`src/rtl/cpu_pkg.sv`:
```
// Shared definitions for the mini CPU: opcodes, ALU select codes,
// sequencer state encoding and the latched decoder-control bundle.
package cpu_pkg;

  // Instruction opcodes (ir[7:4])
  localparam logic [3:0] OP_NOP      = 4'b0000;
  localparam logic [3:0] OP_LOAD_R0  = 4'b0001;
  localparam logic [3:0] OP_LOAD_R1  = 4'b1001;
  localparam logic [3:0] OP_STORE_R0 = 4'b0010;
  localparam logic [3:0] OP_STORE_R1 = 4'b1010;
  localparam logic [3:0] OP_ADD      = 4'b0011;
  localparam logic [3:0] OP_SUB      = 4'b0100;
  localparam logic [3:0] OP_AND      = 4'b0101;
  localparam logic [3:0] OP_OR       = 4'b0110;
  localparam logic [3:0] OP_XOR      = 4'b0111;
  localparam logic [3:0] OP_HALT     = 4'b1111;

  // ALU select codes
  localparam logic [2:0] ALU_ADD = 3'b000;
  localparam logic [2:0] ALU_SUB = 3'b001;
  localparam logic [2:0] ALU_AND = 3'b010;
  localparam logic [2:0] ALU_OR  = 3'b011;
  localparam logic [2:0] ALU_XOR = 3'b100;

  // Sequencer state encoding
  localparam logic [2:0] ST_IDLE      = 3'd0;
  localparam logic [2:0] ST_FETCH     = 3'd1;
  localparam logic [2:0] ST_DECODE    = 3'd2;
  localparam logic [2:0] ST_EXEC      = 3'd3;
  localparam logic [2:0] ST_MEM       = 3'd4;
  localparam logic [2:0] ST_WB        = 3'd5;
  localparam logic [2:0] ST_HALT      = 3'd6;
  localparam logic [2:0] ST_STEP_WAIT = 3'd7;

  // Decoder outputs captured in DECODE and held for the rest of the instruction
  typedef struct packed {
    logic [2:0] alu_op;
    logic       reg_sel;
    logic       mem_read;
    logic       mem_write;
    logic       reg_write;
    logic       pc_inc;
  } ctrl_t;

endpackage

```
`src/rtl/cpu_seq_ctrl_if.sv`:
```
// Data-memory handshake bus between the sequencer (master) and data memory (slave).
interface cpu_seq_ctrl_if;
  logic       dmem_req;
  logic       dmem_we;
  logic [3:0] dmem_addr;
  logic       dmem_ack;

  modport master (output dmem_req, output dmem_we, output dmem_addr, input dmem_ack);
  modport slave  (input dmem_req, input dmem_we, input dmem_addr, output dmem_ack);
endinterface

```
`src/rtl/cpu_seq_ctrl.sv`:
```
// Multi-cycle sequencer for the 8-bit-instruction mini CPU. Owns PC and IR,
// feeds ir[7:4] to the external decoder, latches its controls and produces
// timed strobes for the register file, ALU and handshaked data memory.
// Optional feature macro: SINGLE_STEP_EN (adds `step` input and STEP_WAIT state).
module cpu_seq_ctrl
  import cpu_pkg::*;
#(
  parameter int PC_W  = 4,
  parameter int CNT_W = 8
) (
  input  logic             clk,
  input  logic             rst,
  input  logic             run,
`ifdef SINGLE_STEP_EN
  input  logic             step,
`endif
  output logic [PC_W-1:0]  imem_addr,
  input  logic [7:0]       imem_data,
  output logic [3:0]       dec_opcode,
  input  logic             dec_reg_write,
  input  logic             dec_reg_sel,
  input  logic             dec_mem_read,
  input  logic             dec_mem_write,
  input  logic             dec_pc_inc,
  input  logic             dec_halt,
  input  logic [2:0]       dec_alu_op,
  output logic [2:0]       alu_op,
  output logic             rf_we,
  output logic             rf_sel,
  output logic             rf_src,
  cpu_seq_ctrl_if.master   dmem,
  output logic             halted,
  output logic             busy,
  output logic [CNT_W-1:0] retired
);

  logic [2:0]       state;
  logic [PC_W-1:0]  pc;
  logic [7:0]       ir;
  ctrl_t            ctrl;
  logic [CNT_W-1:0] ret_cnt;

  // After an instruction retires, single-step builds park in STEP_WAIT
  // instead of fetching straight away.
`ifdef SINGLE_STEP_EN
  localparam logic [2:0] ST_RETIRE_NEXT = ST_STEP_WAIT;
`else
  localparam logic [2:0] ST_RETIRE_NEXT = ST_FETCH;
`endif

  // Sequencer state, PC, IR, latched decoder controls and retire counter
  always_ff @(posedge clk or posedge rst) begin
    if (rst) begin
      state   <= ST_IDLE;
      pc      <= '0;
      ir      <= '0;
      ctrl    <= '0;
      ret_cnt <= '0;
    end else begin
      case (state)
        ST_IDLE: begin
          if (run) state <= ST_FETCH;
        end
        ST_FETCH: begin
          ir    <= imem_data;
          state <= ST_DECODE;
        end
        ST_DECODE: begin
          ctrl <= '{alu_op:    dec_alu_op,
                    reg_sel:   dec_reg_sel,
                    mem_read:  dec_mem_read,
                    mem_write: dec_mem_write,
                    reg_write: dec_reg_write,
                    pc_inc:    dec_pc_inc};
          if (dec_halt)                          state <= ST_HALT;
          else if (dec_mem_read || dec_mem_write) state <= ST_MEM;
          else                                   state <= ST_EXEC;
        end
        ST_EXEC: begin
          pc      <= pc + PC_W'(ctrl.pc_inc);
          ret_cnt <= ret_cnt + CNT_W'(1);
          state   <= ST_RETIRE_NEXT;
        end
        ST_MEM: begin
          // Bus fields come straight from state/ir/ctrl, so they hold until ack.
          if (dmem.dmem_ack) begin
            if (ctrl.mem_read && !ctrl.mem_write) begin
              state <= ST_WB;
            end else begin
              pc      <= pc + PC_W'(1);
              ret_cnt <= ret_cnt + CNT_W'(1);
              state   <= ST_RETIRE_NEXT;
            end
          end
        end
        ST_WB: begin
          pc      <= pc + PC_W'(1);
          ret_cnt <= ret_cnt + CNT_W'(1);
          state   <= ST_RETIRE_NEXT;
        end
        ST_HALT: begin
          state <= ST_HALT;
        end
`ifdef SINGLE_STEP_EN
        ST_STEP_WAIT: begin
          if (step) state <= ST_FETCH;
        end
`endif
        default: state <= ST_IDLE;
      endcase
    end
  end

  // Outputs are pure decodes of registered state, so they drop with async reset
  assign imem_addr      = pc;
  assign dec_opcode     = ir[7:4];
  assign alu_op         = ctrl.alu_op;
  assign rf_sel         = ctrl.reg_sel;
  assign rf_we          = ((state == ST_EXEC) && ctrl.reg_write) || (state == ST_WB);
  assign rf_src         = (state == ST_WB);
  assign dmem.dmem_req  = (state == ST_MEM);
  assign dmem.dmem_we   = (state == ST_MEM) && ctrl.mem_write;
  assign dmem.dmem_addr = ir[3:0];
  assign halted         = (state == ST_HALT);
  assign busy           = (state != ST_IDLE) && (state != ST_HALT) && (state != ST_STEP_WAIT);
  assign retired        = ret_cnt;

endmodule

```
`src/flat_wrapper.sv`:
```
// flat-port wrapper written by rule: the top's interface ports become plain ports
module cpu_seq_ctrl_flat import cpu_pkg::*;
#(
  parameter int PC_W  = 4,
  parameter int CNT_W = 8
)
  (clk, rst, run, imem_addr, imem_data, dec_opcode, dec_reg_write, dec_reg_sel, dec_mem_read, dec_mem_write, dec_pc_inc, dec_halt, dec_alu_op, alu_op, rf_we, rf_sel, rf_src, halted, busy, retired, dmem_dmem_req, dmem_dmem_we, dmem_dmem_addr, dmem_dmem_ack);
  cpu_seq_ctrl_if dmem_i ();
  input  logic clk;
  input  logic rst;
  input  logic run;
  output logic [PC_W-1:0] imem_addr;
  input  logic [7:0] imem_data;
  output logic [3:0] dec_opcode;
  input  logic dec_reg_write;
  input  logic dec_reg_sel;
  input  logic dec_mem_read;
  input  logic dec_mem_write;
  input  logic dec_pc_inc;
  input  logic dec_halt;
  input  logic [2:0] dec_alu_op;
  output logic [2:0] alu_op;
  output logic rf_we;
  output logic rf_sel;
  output logic rf_src;
  output logic halted;
  output logic busy;
  output logic [CNT_W-1:0] retired;
  output wire logic [$bits(dmem_i.dmem_req)-1:0] dmem_dmem_req;
  output wire logic [$bits(dmem_i.dmem_we)-1:0] dmem_dmem_we;
  output wire logic [$bits(dmem_i.dmem_addr)-1:0] dmem_dmem_addr;
  input wire logic [$bits(dmem_i.dmem_ack)-1:0] dmem_dmem_ack;
  assign dmem_dmem_req = dmem_i.dmem_req;
  assign dmem_dmem_we = dmem_i.dmem_we;
  assign dmem_dmem_addr = dmem_i.dmem_addr;
  assign dmem_i.dmem_ack = dmem_dmem_ack;
  cpu_seq_ctrl #(.PC_W(PC_W), .CNT_W(CNT_W)) u_core (.clk(clk), .rst(rst), .run(run), .imem_addr(imem_addr), .imem_data(imem_data), .dec_opcode(dec_opcode), .dec_reg_write(dec_reg_write), .dec_reg_sel(dec_reg_sel), .dec_mem_read(dec_mem_read), .dec_mem_write(dec_mem_write), .dec_pc_inc(dec_pc_inc), .dec_halt(dec_halt), .dec_alu_op(dec_alu_op), .alu_op(alu_op), .rf_we(rf_we), .rf_sel(rf_sel), .rf_src(rf_src), .dmem(dmem_i), .halted(halted), .busy(busy), .retired(retired));
endmodule
```
`config.mk`:
```
export PLATFORM = ihp-sg13g2
export DESIGN_NAME = cpu_seq_ctrl_flat
export DESIGN_NICKNAME = d
export VERILOG_FILES = /design/src/rtl/cpu_pkg.sv /design/src/rtl/cpu_seq_ctrl_if.sv /design/src/rtl/cpu_seq_ctrl.sv /design/src/flat_wrapper.sv
export SDC_FILE = /design/constraint.sdc
export NUM_CORES = 1
export LEC_CHECK = 0
export BUFFER_PORTS_ARGS = -buffer_cell sg13g2_buf_2
export CAP_MARGIN = 25
export CORE_MARGIN = 18
export CORE_UTILIZATION = 32
export CTS_CLUSTER_DIAMETER = 30
export DETAILED_ROUTE_END_ITERATION = 10
export HOLD_SLACK_MARGIN = 0.1
export PLACE_DENSITY = 0.54
export REMOVE_ABC_BUFFERS = 1
export SLEW_MARGIN = 15
export SYNTH_ARGS = -nofsm -noshare
export SYNTH_HDL_FRONTEND = slang
export SYNTH_SLANG_ARGS = --single-unit
```
`constraint.sdc`:
```
create_clock -name clk -period 1.06 [get_ports clk]
set_input_delay 0.106 -clock clk [delete_from_list [all_inputs] [get_ports clk]]
set_output_delay 0.106 -clock clk [all_outputs]
set_load 0.02 [all_outputs]
```
`ihp-sg13g2_excerpts/config.mk`:
```
# From ihp-sg13g2/config.mk (excerpt)
# The design's config.mk overrides what is set with ?=.
export DONT_USE_CELLS += \
sg13g2_lgcp_1 \
sg13g2_sighold \
sg13g2_slgcp_1 \
sg13g2_dfrbp_2
export MIN_ROUTING_LAYER    ?= Metal2
export MAX_ROUTING_LAYER    ?= Metal5
```
`ihp-sg13g2_excerpts/tech.lef`:
```
# From ihp-sg13g2/lef/sg13g2_tech.lef (excerpt)
LAYER Metal1
  TYPE ROUTING ;
  DIRECTION HORIZONTAL ;
  PITCH 0.42 ;
  WIDTH 0.16 ;
END Metal1
LAYER Metal2
  TYPE ROUTING ;
  DIRECTION VERTICAL ;
  PITCH 0.48 ;
  WIDTH 0.20 ;
END Metal2
LAYER Metal3
  TYPE ROUTING ;
  DIRECTION HORIZONTAL ;
  PITCH 0.42 ;
  WIDTH 0.20 ;
END Metal3
LAYER Metal4
  TYPE ROUTING ;
  DIRECTION VERTICAL ;
  PITCH 0.48 ;
  WIDTH 0.20 ;
END Metal4
LAYER Metal5
  TYPE ROUTING ;
  DIRECTION HORIZONTAL ;
  PITCH 0.42 ;
  WIDTH 0.20 ;
END Metal5
# From ihp-sg13g2/lef/sg13g2_stdcell.lef (excerpt)
SITE CoreSite
  CLASS CORE ;
  SIZE 0.48 BY 3.78 ;
END CoreSite
```
`ihp-sg13g2_excerpts/setRC.tcl`:
```
# From ihp-sg13g2/setRC.tcl (excerpt)
# Resistance in kohm and capacitance in pF, per um of wire. Final timing uses extracted values instead.
set_layer_rc -layer Metal2 -resistance 2.53519E-03 -capacitance 1.69121E-04
set_layer_rc -layer Metal3 -resistance 1.54329E-03 -capacitance 1.82832E-04
set_layer_rc -layer Metal4 -resistance 6.31424E-04 -capacitance 1.66454E-04
set_layer_rc -layer Metal5 -resistance 6.84051E-04 -capacitance 8.57431E-05
set_wire_rc -signal -resistance 2.07259E-03 -capacitance 1.73072E-04
set_wire_rc -clock -resistance 2.48603E-03 -capacitance 1.44812E-04
```
`ihp-sg13g2_excerpts/cells.lib`:
```
/* An excerpt, not the whole library; the values are those that the flow read. It holds, for a
   selection of cell families, the type with the most instances after synthesis of run 1. It also
   covers part of the worst setup path after synthesis of run 1. Some of that path's arcs have their
   delay table, with only the index points near the path's slews and loads. Of an arc's conditions,
   only those that set its delay on the path are kept. The other tables are samples, cut to their
   first index points. Other cells, attributes and tables are omitted. */
/* ihp-sg13g2/lib/sg13g2_stdcell_typ_1p20V_25C.lib */
library (sg13g2_stdcell_typ_1p20V_25C) {
  delay_model : table_lookup;
  capacitive_load_unit (1,pf);
  leakage_power_unit : "1pW";
  time_unit : "1ns";
  voltage_unit : "1V";
  nom_temperature : 25;
  nom_voltage : 1.2;
  operating_conditions (sg13g2_stdcell_typ_1p20V_25C) {
    process : 1;
    temperature : 25;
    voltage : 1.2;
  }
  power_lut_template (POWER_7x7ds1) {
    variable_1 : input_transition_time;
    variable_2 : total_output_net_capacitance;
  }
  lu_table_template (TIMING_DELAY_7x7ds1) {
    variable_1 : input_net_transition;
    variable_2 : total_output_net_capacitance;
  }
  power_lut_template (passive_POWER_7x1ds1) {
    variable_1 : input_transition_time;
  }
  cell (sg13g2_a21oi_1) {
    area : 9.072;
    cell_leakage_power : 114.477;
    pin (Y) {
      direction : "output";
      function : "!((A1*A2)+B1)";
      max_capacitance : 0.3;
    }
    pin (A1) {
      direction : "input";
      capacitance : 0.00301392;
      rise_capacitance : 0.00298592;
      fall_capacitance : 0.00304192;
    }
    pin (A2) {
      direction : "input";
      capacitance : 0.00304949;
      rise_capacitance : 0.00309582;
      fall_capacitance : 0.00300316;
    }
    pin (B1) {
      direction : "input";
      capacitance : 0.00287829;
      rise_capacitance : 0.0029488;
      fall_capacitance : 0.00280779;
    }
  }
  cell (sg13g2_buf_2) {
    area : 9.072;
    pin (X) {
      direction : "output";
      function : "A";
      max_capacitance : 0.6;
      timing () {
        related_pin : "A";
        timing_sense : positive_unate;
        timing_type : combinational;
        cell_rise (TIMING_DELAY_7x7ds1) {
          index_1 ("0.0186, 0.0966");
          index_2 ("0.001, 0.0468");
          values ( \
            "0.0560683, 0.126202", \
            "0.0935084, 0.164723" \
          );
        }
      }
    }
    pin (A) {
      direction : "input";
      capacitance : 0.00261926;
      rise_capacitance : 0.002663;
      fall_capacitance : 0.00257552;
    }
  }
  cell (sg13g2_buf_8) {
    area : 23.5872;
    pin (X) {
      direction : "output";
      function : "A";
      max_capacitance : 2.4;
      timing () {
        related_pin : "A";
        timing_sense : positive_unate;
        timing_type : combinational;
        cell_rise (TIMING_DELAY_7x7ds1) {
          index_1 ("0.0186, 0.0966");
          index_2 ("0.001, 0.1872, 0.312");
          values ( \
            "0.0558704, 0.128711, 0.172578", \
            "0.0936785, 0.167695, 0.211413" \
          );
        }
      }
    }
    pin (A) {
      direction : "input";
      capacitance : 0.00856578;
      rise_capacitance : 0.00870885;
      fall_capacitance : 0.00842272;
    }
  }
  cell (sg13g2_dfrbpq_1) {
    area : 48.9888;
    cell_leakage_power : 510.516;
    pin (Q) {
      direction : "output";
      function : "IQ";
      max_capacitance : 0.3;
      timing () {
        related_pin : "CLK";
        timing_sense : non_unate;
        timing_type : rising_edge;
        cell_rise (TIMING_DELAY_7x7ds1) {
          index_1 ("0.0186, 0.0966");
          index_2 ("0.001, 0.0234");
          values ( \
            "0.156312, 0.221556", \
            "0.193883, 0.259702" \
          );
        }
      }
    }
    pin (CLK) {
      direction : "input";
      capacitance : 0.00276968;
      rise_capacitance : 0.00296935;
      fall_capacitance : 0.00253673;
      internal_power () {
        rise_power (passive_POWER_7x1ds1) {
          index_1 ("0.0186, 0.0966");
          values ( \
            "0.0110468, 0.0106605" \
          );
        }
      }
    }
    pin (D) {
      direction : "input";
      capacitance : 0.00141962;
      rise_capacitance : 0.00140953;
      fall_capacitance : 0.00142972;
    }
    pin (RESET_B) {
      direction : "input";
      capacitance : 0.00508666;
      rise_capacitance : 0.00509659;
      fall_capacitance : 0.00507838;
    }
    ff (IQ,IQN) {
      clear : "RESET_B'";
      clocked_on : "CLK";
      next_state : "D";
    }
  }
  cell (sg13g2_mux2_1) {
    area : 18.144;
    cell_leakage_power : 246.339;
    pin (X) {
      direction : "output";
      function : "(!S*A0)+(S*A1)";
      max_capacitance : 0.3;
      timing () {
        related_pin : "S";
        timing_sense : negative_unate;
        timing_type : combinational;
        when : "(A0 * !A1)";
        cell_fall (TIMING_DELAY_7x7ds1) {
          index_1 ("0.0186, 0.0966, 0.174");
          index_2 ("0.001, 0.0234");
          values ( \
            "0.138607, 0.204684", \
            "0.171992, 0.237997", \
            "0.193266, 0.259153" \
          );
        }
      }
      internal_power () {
        related_pin : "S";
        rise_power (POWER_7x7ds1) {
          index_1 ("0.0186, 0.0966, 0.174");
          index_2 ("0.001, 0.0234, 0.039");
          values ( \
            "0.00907677, 0.00945737, 0.00948487", \
            "0.00898543, 0.00934673, 0.00940513", \
            "0.00895423, 0.00924473, 0.00930633" \
          );
        }
      }
    }
    pin (A0) {
      direction : "input";
      capacitance : 0.00278055;
      rise_capacitance : 0.00282301;
      fall_capacitance : 0.00273808;
    }
    pin (A1) {
      direction : "input";
      capacitance : 0.00288461;
      rise_capacitance : 0.0029269;
      fall_capacitance : 0.00284232;
    }
    pin (S) {
      direction : "input";
      capacitance : 0.00505031;
      rise_capacitance : 0.00509659;
      fall_capacitance : 0.00500403;
    }
  }
  cell (sg13g2_nor2b_1) {
    area : 9.072;
    cell_leakage_power : 130.258;
    pin (Y) {
      direction : "output";
      function : "!(A+!B_N)";
      max_capacitance : 0.3;
      timing () {
        related_pin : "B_N";
        timing_sense : positive_unate;
        timing_type : combinational;
        cell_rise (TIMING_DELAY_7x7ds1) {
          index_1 ("0.0186, 0.0966");
          index_2 ("0.001, 0.0234, 0.039");
          values ( \
            "0.0718906, 0.203199, 0.292994", \
            "0.105429, 0.236985, 0.327056" \
          );
        }
      }
    }
    pin (A) {
      direction : "input";
      capacitance : 0.00292348;
      rise_capacitance : 0.00299738;
      fall_capacitance : 0.00284958;
    }
    pin (B_N) {
      direction : "input";
      capacitance : 0.00226593;
      rise_capacitance : 0.00229613;
      fall_capacitance : 0.00223574;
    }
  }
  cell (sg13g2_xor2_1) {
    area : 14.5152;
    cell_leakage_power : 184.817;
    pin (X) {
      direction : "output";
      function : "(A^B)";
      max_capacitance : 0.3;
    }
    pin (A) {
      direction : "input";
      capacitance : 0.00574527;
      rise_capacitance : 0.00581365;
      fall_capacitance : 0.00567688;
    }
    pin (B) {
      direction : "input";
      capacitance : 0.00513561;
      rise_capacitance : 0.00521677;
      fall_capacitance : 0.00505445;
    }
  }
}
```
; ---- The excerpt's cells in the synthesized netlist of run 1
[synth_cells_by_type]
columns = cell_type, n, total_area_um2
row1 = dfrbpq_1, 31, 1518.7
row2 = mux2_1, 16, 290.3
row3 = a21oi_1, 13, 117.9
row4 = xor2_1, 10, 145.2
row5 = nor2b_1, 7, 63.5
row6 = buf_2, 2, 18.1
row7 = buf_8, 1, 23.6
row8 = other types (17), 46, 409.9
row9 = total, 126, 2587.2

; ---- Slew, load and delay along the worst setup path after synthesis of run 1
; No wires, ideal clock.
[synth_path_start]
path_kind = register to register
launch_clk_at_ns = 0.0000
[synth_arcs]
columns = cell_type, pins, edges, input_transition_ns, fanout, load_cap_pF, cell_delay_ns
row1 = dfrbpq_1, CLK->Q, rise->rise, 0.0000, 1, 0.0087, 0.1698
row2 = buf_8, A->X, rise->rise, 0.0467, 10, 0.0350, 0.0829
row3 = nor2b_1, B_N->Y, rise->rise, 0.0320, 3, 0.0089, 0.1237
row4 = nor2b_1, B_N->Y, rise->rise, 0.0962, 1, 0.0027, 0.1150
row5 = buf_2, A->X, rise->rise, 0.0557, 8, 0.0408, 0.1352
row6 = mux2_1, S->X, rise->fall, 0.0928, 1, 0.0014, 0.1716
[synth_path_end]
arrival_ns = 0.7982
required_ns = 0.9379
setup_slack_ns = 0.1397

==> results of run 1 <==
==> flip-flops by register name, summed over array words and instances, names as in the netlist <==
| signal | count |
|---|---|
| u_core.alu_op | 3 |
| u_core.ctrl | 4 |
| u_core.state | 3 |
| u_core.rf_sel | 1 |
| u_core.imem_addr | 4 |
| u_core.retired | 8 |
| u_core.ir | 8 |
==> cells by family (layout without fill, tap and decap cells) <==
family | after synthesis | after routing | synth area share
mux | 16 | 16 | 0.112
buf+inv | 14 | 100 | 0.0491
flops | 31 | 31 | 0.587
xor+xnor | 10 | 10 | 0.0561
simple gates | 36 | 36 | 0.127
compound gates | 19 | 19 | 0.0687
==> final cells by class <==
| cell class | instances | area, µm² | area share |
|---|---|---|---|
| Clock buffer | 9 | 131 | 0.0369 |
| Clock inverter | 1 | 5.44 | 0.00154 |
| Inverter | 5 | 27.2 | 0.00769 |
| Multi-Input combinational cell | 81 | 962 | 0.272 |
| Sequential cell | 31 | 1520 | 0.431 |
| Timing Repair Buffer | 85 | 889 | 0.251 |
==> final timing paths <==
check / start / to / depth (start not counted)
max in group asynchronous: rst / u_core.ctrl[3] / 3
min: run / u_core.state[0] / 3
min in group asynchronous: rst / u_core.state[1] / 2
max: u_core.state[2] / dmem_dmem_we / 5
max reg2reg: u_core.state[2] / u_core.retired[6] / 6
min reg2reg: u_core.imem_addr[3] / u_core.imem_addr[3] / 1
==> metal layers <==
layer / up-vias / GRT usage
Metal5: - / 0
Metal4: 0 / 0
Metal3: 7 / 0.0755
Metal2: 525 / 0.131
Metal1: 621 / -
==> worst max-delay path, stage by stage, from the launching register on <==
cell      delay (ns)
dfrbpq_2        0.19
nor2b_2         0.10
buf_2           0.09
nor2b_2         0.11
and2_2          0.12
buf_8           0.08
==> power by group <==
| part | total [mW] | internal [mW] | switching (mW) |
|---|---|---|---|
| sequential | 2.66 | 2.38 | 0.274 |
| combinational | 1.79 | 0.917 | 0.874 |
| clock | 0.579 | 0.312 | 0.267 |
| total | 5.03 | 3.61 | 1.41 |
==> layout by cell type (no fill, tap or decap) <==
cell type and count:
buf_2 57, dfrbpq_1 28, mux2_1 16, dlygate4sd3_1 16
a21oi_1 11, xor2_1 10, buf_4 10, buf_1 10
nand3_1 6, inv_1 6, nor2b_1 5, nand2_1 5
nor2_1 4, nor2b_2 3, o21ai_1 3, nand2b_1 3
a22oi_1 3, dfrbpq_2 3, and2_1 2, a21oi_2 2
or2_1 2, and4_1 1, nor2_2 1, and2_2 1
nor3_1 1, or4_1 1, nand4_1 1, buf_8 1
==> what timing repair did <==
action / 4_1_cts / 5_1_grt
gates resized for setup: 3 / 13
hold endpoints to repair: 16 / 0
setup endpoints to repair: 6 / 17
setup buffers: 2 / 3
hold buffers: 16 / 0
==> results.md, run 1 <==
- Clk root buf: buf_4
- Detailed Route Iter0 Violations: 51
- Max Transition Viols Final: 0
- Register area share after synthesis: 0.587
- Site row count: 23
- CTS buffer count: 9
- DRC: 0
- Most used flip-flop cell after synthesis: dfrbpq_1
- Number of warning messages in the yosys log: 1
- DIE AREA: 15900 µm²
- Worst Hold Class: primary input to flip-flop
- Worst R2R Setup Slack: 0.08 ns
- DR WL/cell: 26.0 µm
- TritonCTS clock tree: done
- Highest metal used: Metal4
- Crit share post-route: 0.963
- Metal3 wire length: 2.42 mm
- Post-route design area: 3540 µm²
- Pwr Density: 1420 nW/µm²
- Core area: 7760 µm²
- Clock skew: 0.00284 ns
- Largest net degree at the start of global routing: 9
- RSZ-0062 raised after global routing: true
- Synth top area share: 0.587
- Initial Util: 0.333
- Synth area leader: dfrbpq_1
- Area contributors post-synth: dfrbpq_1 (59%), mux2_1 (11%), xor2_1 (5.6%)
- Post-synthesis cell type count: 24
- H-tree level count: 3
- Total power: 5.03 mW
- Vias in the first global route: 1176
- Total number of vias: 1153
- IO Port Bufs: 50
- Crit Path Max Fanout: 4
- Peak VDD IR: 9.07 mV
- Setup TNS: 0 ns
- Die height: 126 µm
- Final Setup Violations: 0
- Final worst slack: 0.0391 ns
- Syn-to-layout area delta: 36.7%
- Placed cells: 181
- Mapped Avg Cell Area: 20.5 µm²
- Max Cap Viol: 0
- Routed WL: 5.52 mm
- Post-route ant nets: 0
- Slew headroom: 0.910
- Place WS: -0.00219 ns
- DR vias/cell: 5.44
- Final GP Congestion: 0.527
- Clk slew on worst S/H paths: 0.04 ns
- Latest clock arrival within the worst-skew pair: 0.22 ns
- Sink Count: 31
- Total congestion overflow: 0
- Max-fanout violation count: 0
- Final Hold Slack: 0.130 ns
- DRT Metal2 WL: 3.08 mm
- Core Util, Final: 0.456
- Area post-placement: 3050 µm²
- Non-Filler Instances: 212
- Setup CP Type: flip-flop to primary output
- Fraction of layout cells with a size suffix above 1: 0.368
- # fillers: 487
- Worst setup SP type: flip-flop
- P_leak: 283 nW
- IO Pins: 51
- Nets: 234
- Peak Freq: 980 MHz
- FF+latch count, synth: 31
- Die X: 126 µm
- Count leader, synth: dfrbpq_1
- WP data arrival: 0.91 ns
- Mapped Cells: 126
- Antenna violations before repair: 0
- Commonest cells post-synth: dfrbpq_1 (31), mux2_1 (16), a21oi_1 (13)
- N_taps: 0
- Hpwl dp: 4.07 mm
- Req. time, crit path: 0.95 ns
- Worst-Margin Slew: 0.226 ns
- Final Hold Viols: 0
- Cell Area, Synth: 2590 µm²
- Metal4 WL: 28 µm
- Tmin final: 1.02 ns
- Setup crit end kind: primary output
- Pre-antenna DRT Iters: 4
- Global-route wire length before repair: 8.09 mm
- Ant. Diodes: 0
- Status: completed
- CTS max path bufs: 2
- GRT Overall Usage: 0.0499
(Power assumes the default switching activity.)
==> inputs of run 2 (changes only) <==
--- a/config.mk
+++ b/config.mk
@@ -13,6 +13,7 @@
 export DETAILED_ROUTE_END_ITERATION = 10
 export HOLD_SLACK_MARGIN = 0.1
 export PLACE_DENSITY = 0.54
+export RECOVER_POWER = 50
 export REMOVE_ABC_BUFFERS = 1
 export SLEW_MARGIN = 15
 export SYNTH_ARGS = -nofsm -noshare
==> results.md, run 2 (synthesized netlist as in run 1, its figures left out) <==
- Worst-Margin Slew: 0.233 ns
- DRC: 0
- Metal3 wire length: 2.42 mm
- Final Setup Violations: 0
- Nets: 234
- Detailed Route Iter0 Violations: 42
- CTS max path bufs: 2
- Non-Filler Instances: 212
- H-tree level count: 3
- Placed cells: 181
- Setup crit end kind: primary output
- Clk root buf: buf_4
- Final Hold Slack: 0.129 ns
- Worst R2R Setup Slack: 0.08 ns
- IO Port Bufs: 50
- Core Util, Final: 0.453
- Post-route ant nets: 0
- Vias in the first global route: 1176
- TritonCTS clock tree: done
- Fraction of layout cells with a size suffix above 1: 0.307
- Metal4 WL: 15 µm
- Peak VDD IR: 8.67 mV
- DRT Metal2 WL: 3.10 mm
- Total congestion overflow: 0
- Area post-placement: 3050 µm²
- WP data arrival: 0.92 ns
- Global-route wire length before repair: 8.09 mm
- CTS buffer count: 9
- Most frequent cells in the layout: buf_2 (44), dfrbpq_1 (28), buf_1 (23)
- Total number of vias: 1154
- Max Transition Viols Final: 0
- RSZ-0062 raised after global routing: true
- Max-fanout violation count: 0
- Sink Count: 31
- Core area: 7760 µm²
- Crit share post-route: 0.964
- Largest net degree at the start of global routing: 9
- Pwr Density: 1410 nW/µm²
- Worst Hold Class: primary input to flip-flop
- Initial Util: 0.333
- Routed WL: 5.54 mm
- Final Hold Viols: 0
- Latest clock arrival within the worst-skew pair: 0.22 ns
- Site row count: 23
- P_leak: 283 nW
- N_taps: 0
- Peak Freq: 979 MHz
- Clk slew on worst S/H paths: 0.04 ns
- Die X: 126 µm
- Status: completed
- Tmin final: 1.02 ns
- Req. time, crit path: 0.95 ns
- GRT Overall Usage: 0.0499
- Clock skew: 0.00263 ns
- IO Pins: 51
- Crit Path Max Fanout: 4
- Highest metal used: Metal4
- Syn-to-layout area delta: 35.8%
- DIE AREA: 15900 µm²
- Worst setup SP type: flip-flop
- Setup CP Type: flip-flop to primary output
- DR vias/cell: 5.44
- Max Cap Viol: 0
- Most common cell after layout, fill and taps aside: buf_2
- Die height: 126 µm
- Ant. Diodes: 0
- Final GP Congestion: 0.527
- Pre-antenna DRT Iters: 4
- Antenna violations before repair: 0
- Post-route design area: 3510 µm²
- DR WL/cell: 26.1 µm
- Hpwl dp: 4.07 mm
- Slew headroom: 0.907
[run 2: layer usage]
metal | global-route usage | vias to the layer above
Metal4 | 0 | 0
Metal2 | 0.131 | 525
Metal1 | - | 623
Metal3 | 0.0755 | 6
Metal5 | 0 | -
[run 2: where the power goes]
part | total [mW] | switching [mW] | internal (mW)
Clock | 0.579 | 0.267 | 0.312
Sequential | 2.65 | 0.271 | 2.38
Combinational | 1.74 | 0.871 | 0.869
[run 2: timing repair]
item                       CTS  global route
hold endpoints to repair    16             0
setup endpoints to repair    6            17
hold buffers                16             0
setup buffers                2             3
gates resized for setup      3            13
[run 2: path summary, 6_finish.rpt]
path | from | to | cells after the start
setup reg to reg | u_core.state[2] | u_core.retired[6] | 6
hold reg to reg | u_core.retired[7] | u_core.retired[7] | 1
max in group asynchronous | rst | u_core.ctrl[3] | 3
setup / recovery | u_core.state[2] | dmem_dmem_we | 5
min in group asynchronous | rst | u_core.state[1] | 2
hold / removal | run | u_core.state[0] | 3
[run 2: cell type report]
type	count	area (µm²)
fillers	495	4250
clock buffers	9	131
multi-input cells	81	962
repair buffers	85	865
flip-flops and latches	31	1520
inverters	5	27.2
clock inverters	1	5.44
[run 2: worst max-delay path: stages, from the launching register on]
cell	delay (ns)
dfrbpq_2	0.19
nor2b_2	0.10
buf_2	0.09
nor2b_2	0.11
and2_2	0.12
buf_8	0.08
[run 2: per-stage QoR]
step           total power [mW]  setup TNS (ns)  setup slack, ns
6_report                   4.97               0           0.0384
3_3_place_gp               4.29               0           0.0587
2_1_floorplan              3.65          -0.896          -0.0855
4_1_cts                    4.99               0          0.00254
5_1_grt                    5.26         -0.0247          -0.0247
3_5_place_dp               4.34        -0.00219         -0.00219
==> inputs of run 3 (changes only) <==
--- a/config.mk
+++ b/config.mk
@@ -8,11 +8,11 @@
 export BUFFER_PORTS_ARGS = -buffer_cell sg13g2_buf_2
 export CAP_MARGIN = 25
 export CORE_MARGIN = 18
-export CORE_UTILIZATION = 32
+export CORE_UTILIZATION = 51
 export CTS_CLUSTER_DIAMETER = 30
 export DETAILED_ROUTE_END_ITERATION = 10
 export HOLD_SLACK_MARGIN = 0.1
-export PLACE_DENSITY = 0.54
+export PLACE_DENSITY = 0.8
 export RECOVER_POWER = 50
 export REMOVE_ABC_BUFFERS = 1
 export SLEW_MARGIN = 15
==> results.md, run 3 (synthesized netlist as in run 1, its figures left out) <==
- Status: completed
- Latest clock arrival within the worst-skew pair: 0.22 ns
- Total number of vias: 1170
- CTS max path bufs: 2
- RSZ-0062 raised after global routing: true
- Most frequent cells in the layout: buf_2 (42), dfrbpq_1 (30), buf_1 (19)
- P_leak: 110 nW
- Hold Path Cell Cnt: 4
- # fillers: 189
- Vias in the first global route: 1222
- Nets: 234
- Setup TNS: 0 ns
- Peak VDD IR: 15.0 mV
- Global-route wire length before repair: 8.15 mm
- Max Transition Viols Final: 0
- TritonCTS clock tree: done
- Max-fanout violation count: 0
- Clk root buf: buf_4
- Total congestion overflow: 0
- Area post-placement: 3050 µm²
- Detailed Route Iter0 Violations: 66
- Pwr Density: 1410 nW/µm²
- Core area: 4800 µm²
- DR WL/cell: 25.5 µm
- Routed WL: 5.41 mm
- Comb power frac: 0.358
- Most common cell after layout, fill and taps aside: buf_2
- Worst-Margin Slew: 0.225 ns
- CTS buffer count: 9
- Register Area: 1520 µm²
- Final GP Congestion: 0.512
- Ant. Diodes: 0
- Final Hold Slack: 0.162 ns
- Switching Fraction: 0.284
- Sink Count: 31
- Critical Path Slowest Stage Cell: dfrbpq_2
- Req. time, crit path: 0.95 ns
- Die X: 107 µm
- Initial Util: 0.539
- Crit share post-route: 0.969
- Most frequent cell on the critical path: nor2b_2
- Peak Freq: 973 MHz
- CP peak stage delay: 0.19 ns
- Largest net degree at the start of global routing: 9
- Die height: 107 µm
- GRT Overall Usage: 0.0694
- Site row count: 18
- N_taps: 0
- Internal: 3.60 mW
- Worst R2R Setup Slack: 0.05 ns
- CP cell instances: nor2b_2 -> buf_2 -> nor2b_2 -> and2_1 -> buf_8
- Slew headroom: 0.910
- DR vias/cell: 5.52
- Tmin final: 1.03 ns
- Syn-to-layout area delta: 38.0%
- WP data arrival: 0.92 ns
- Final Hold Viols: 0
- H-tree level count: 3
- Worst setup SP type: flip-flop
- Antenna violations before repair: 0
- Post-route ant nets: 0
- Pre-antenna DRT Iters: 4
- Setup crit end kind: primary output
- DRC: 0
- Multi-input gate area in the final layout: 962 µm²
- Clk slew on worst S/H paths: 0.04 ns
- Max Cap Viol: 0
- IO Port Bufs: 50
- Core Util, Final: 0.744
- IO Pins: 51
- Worst r2r path cells: 6
- Fraction of layout cells with a size suffix above 1: 0.307
- Sw power: 1.43 mW
- Setup CP Type: flip-flop to primary output
- Crit Path Max Fanout: 3
- Final Setup Violations: 0
- Clock share of power: 0.115
- Clock skew: 0.00380 ns
- Hpwl dp: 3.73 mm
- Worst Hold Class: primary input to flip-flop
- Flop pwr share: 0.527
- Post-route design area: 3570 µm²
- DIE AREA: 11500 µm²
run 3: changes by cell type in the layout (fill, tap and decap cells not counted), moves of 2 or more:
cell	delta
buf_1	-4
buf_2	-2
buf_4	+3
buf_8	+2
dfrbpq_1	+2
dfrbpq_2	-2
run 3: metrics by stage:
step                      setup slack (ns)  power (mW)  cells
after detailed placement            0.0223        4.32    180
final                               0.0324        5.03    212
after floorplan                    -0.0855        3.65    117
after global routing               -0.0368        5.30    212
after CTS                         0.000407        4.98    210
after global placement               0.109        4.26    180
run 3: cell type report:
type	count	share of cell area
Inverter	5	0.00762
Multi-Input combinational cell	81	0.269
Timing Repair Buffer	85	0.259
Sequential cell	31	0.426
Clock buffer	9	0.0366
Clock inverter	1	0.00152
run 3: path summary, 6_finish.rpt:
kind | startpoint | endpoint
max | u_core.state[2] | dmem_dmem_we
min | dec_halt | u_core.state[1]
max reg2reg | u_core.state[2] | u_core.state[0]
min reg2reg | u_core.retired[7] | u_core.retired[7]
max in group asynchronous | rst | u_core.alu_op[1]
min in group asynchronous | rst | u_core.state[2]
run 3: power groups by stage:
| stage | Sequential [mW] | Clock (mW) | Combinational [mW] |
|---|---|---|---|
| 6_report | 2.65 | 0.580 | 1.80 |
| 5_1_grt | 2.71 | 0.643 | 1.95 |
| 4_1_cts | 2.65 | 0.599 | 1.73 |
| 3_5_place_dp | 2.66 | 0 | 1.65 |
| 3_3_place_gp | 2.63 | 0 | 1.63 |
| 2_1_floorplan | 2.89 | 0 | 0.767 |
run 3: critical path, delay by kind of cell, from the launching register on:
family        cells  cell delay (ns)
simple gates      3             0.33
buf+inv           2             0.17
flops             1             0.19
run 3: per-layer routing:
layer   GRT usage  wire length, µm  up-vias
Metal1          -                -      620
Metal2      0.186             3180      531
Metal3      0.102             2140       19
Metal4          0               84        0
Metal5          0                0        -
run 3: timing repair:
action	in CTS	in global routing
endpoints found under the setup margin	2	16
endpoints found under the hold margin	17	0
setup buffers	3	2
resized for setup	2	14
hold buffers	17	0
pin swaps	1	1
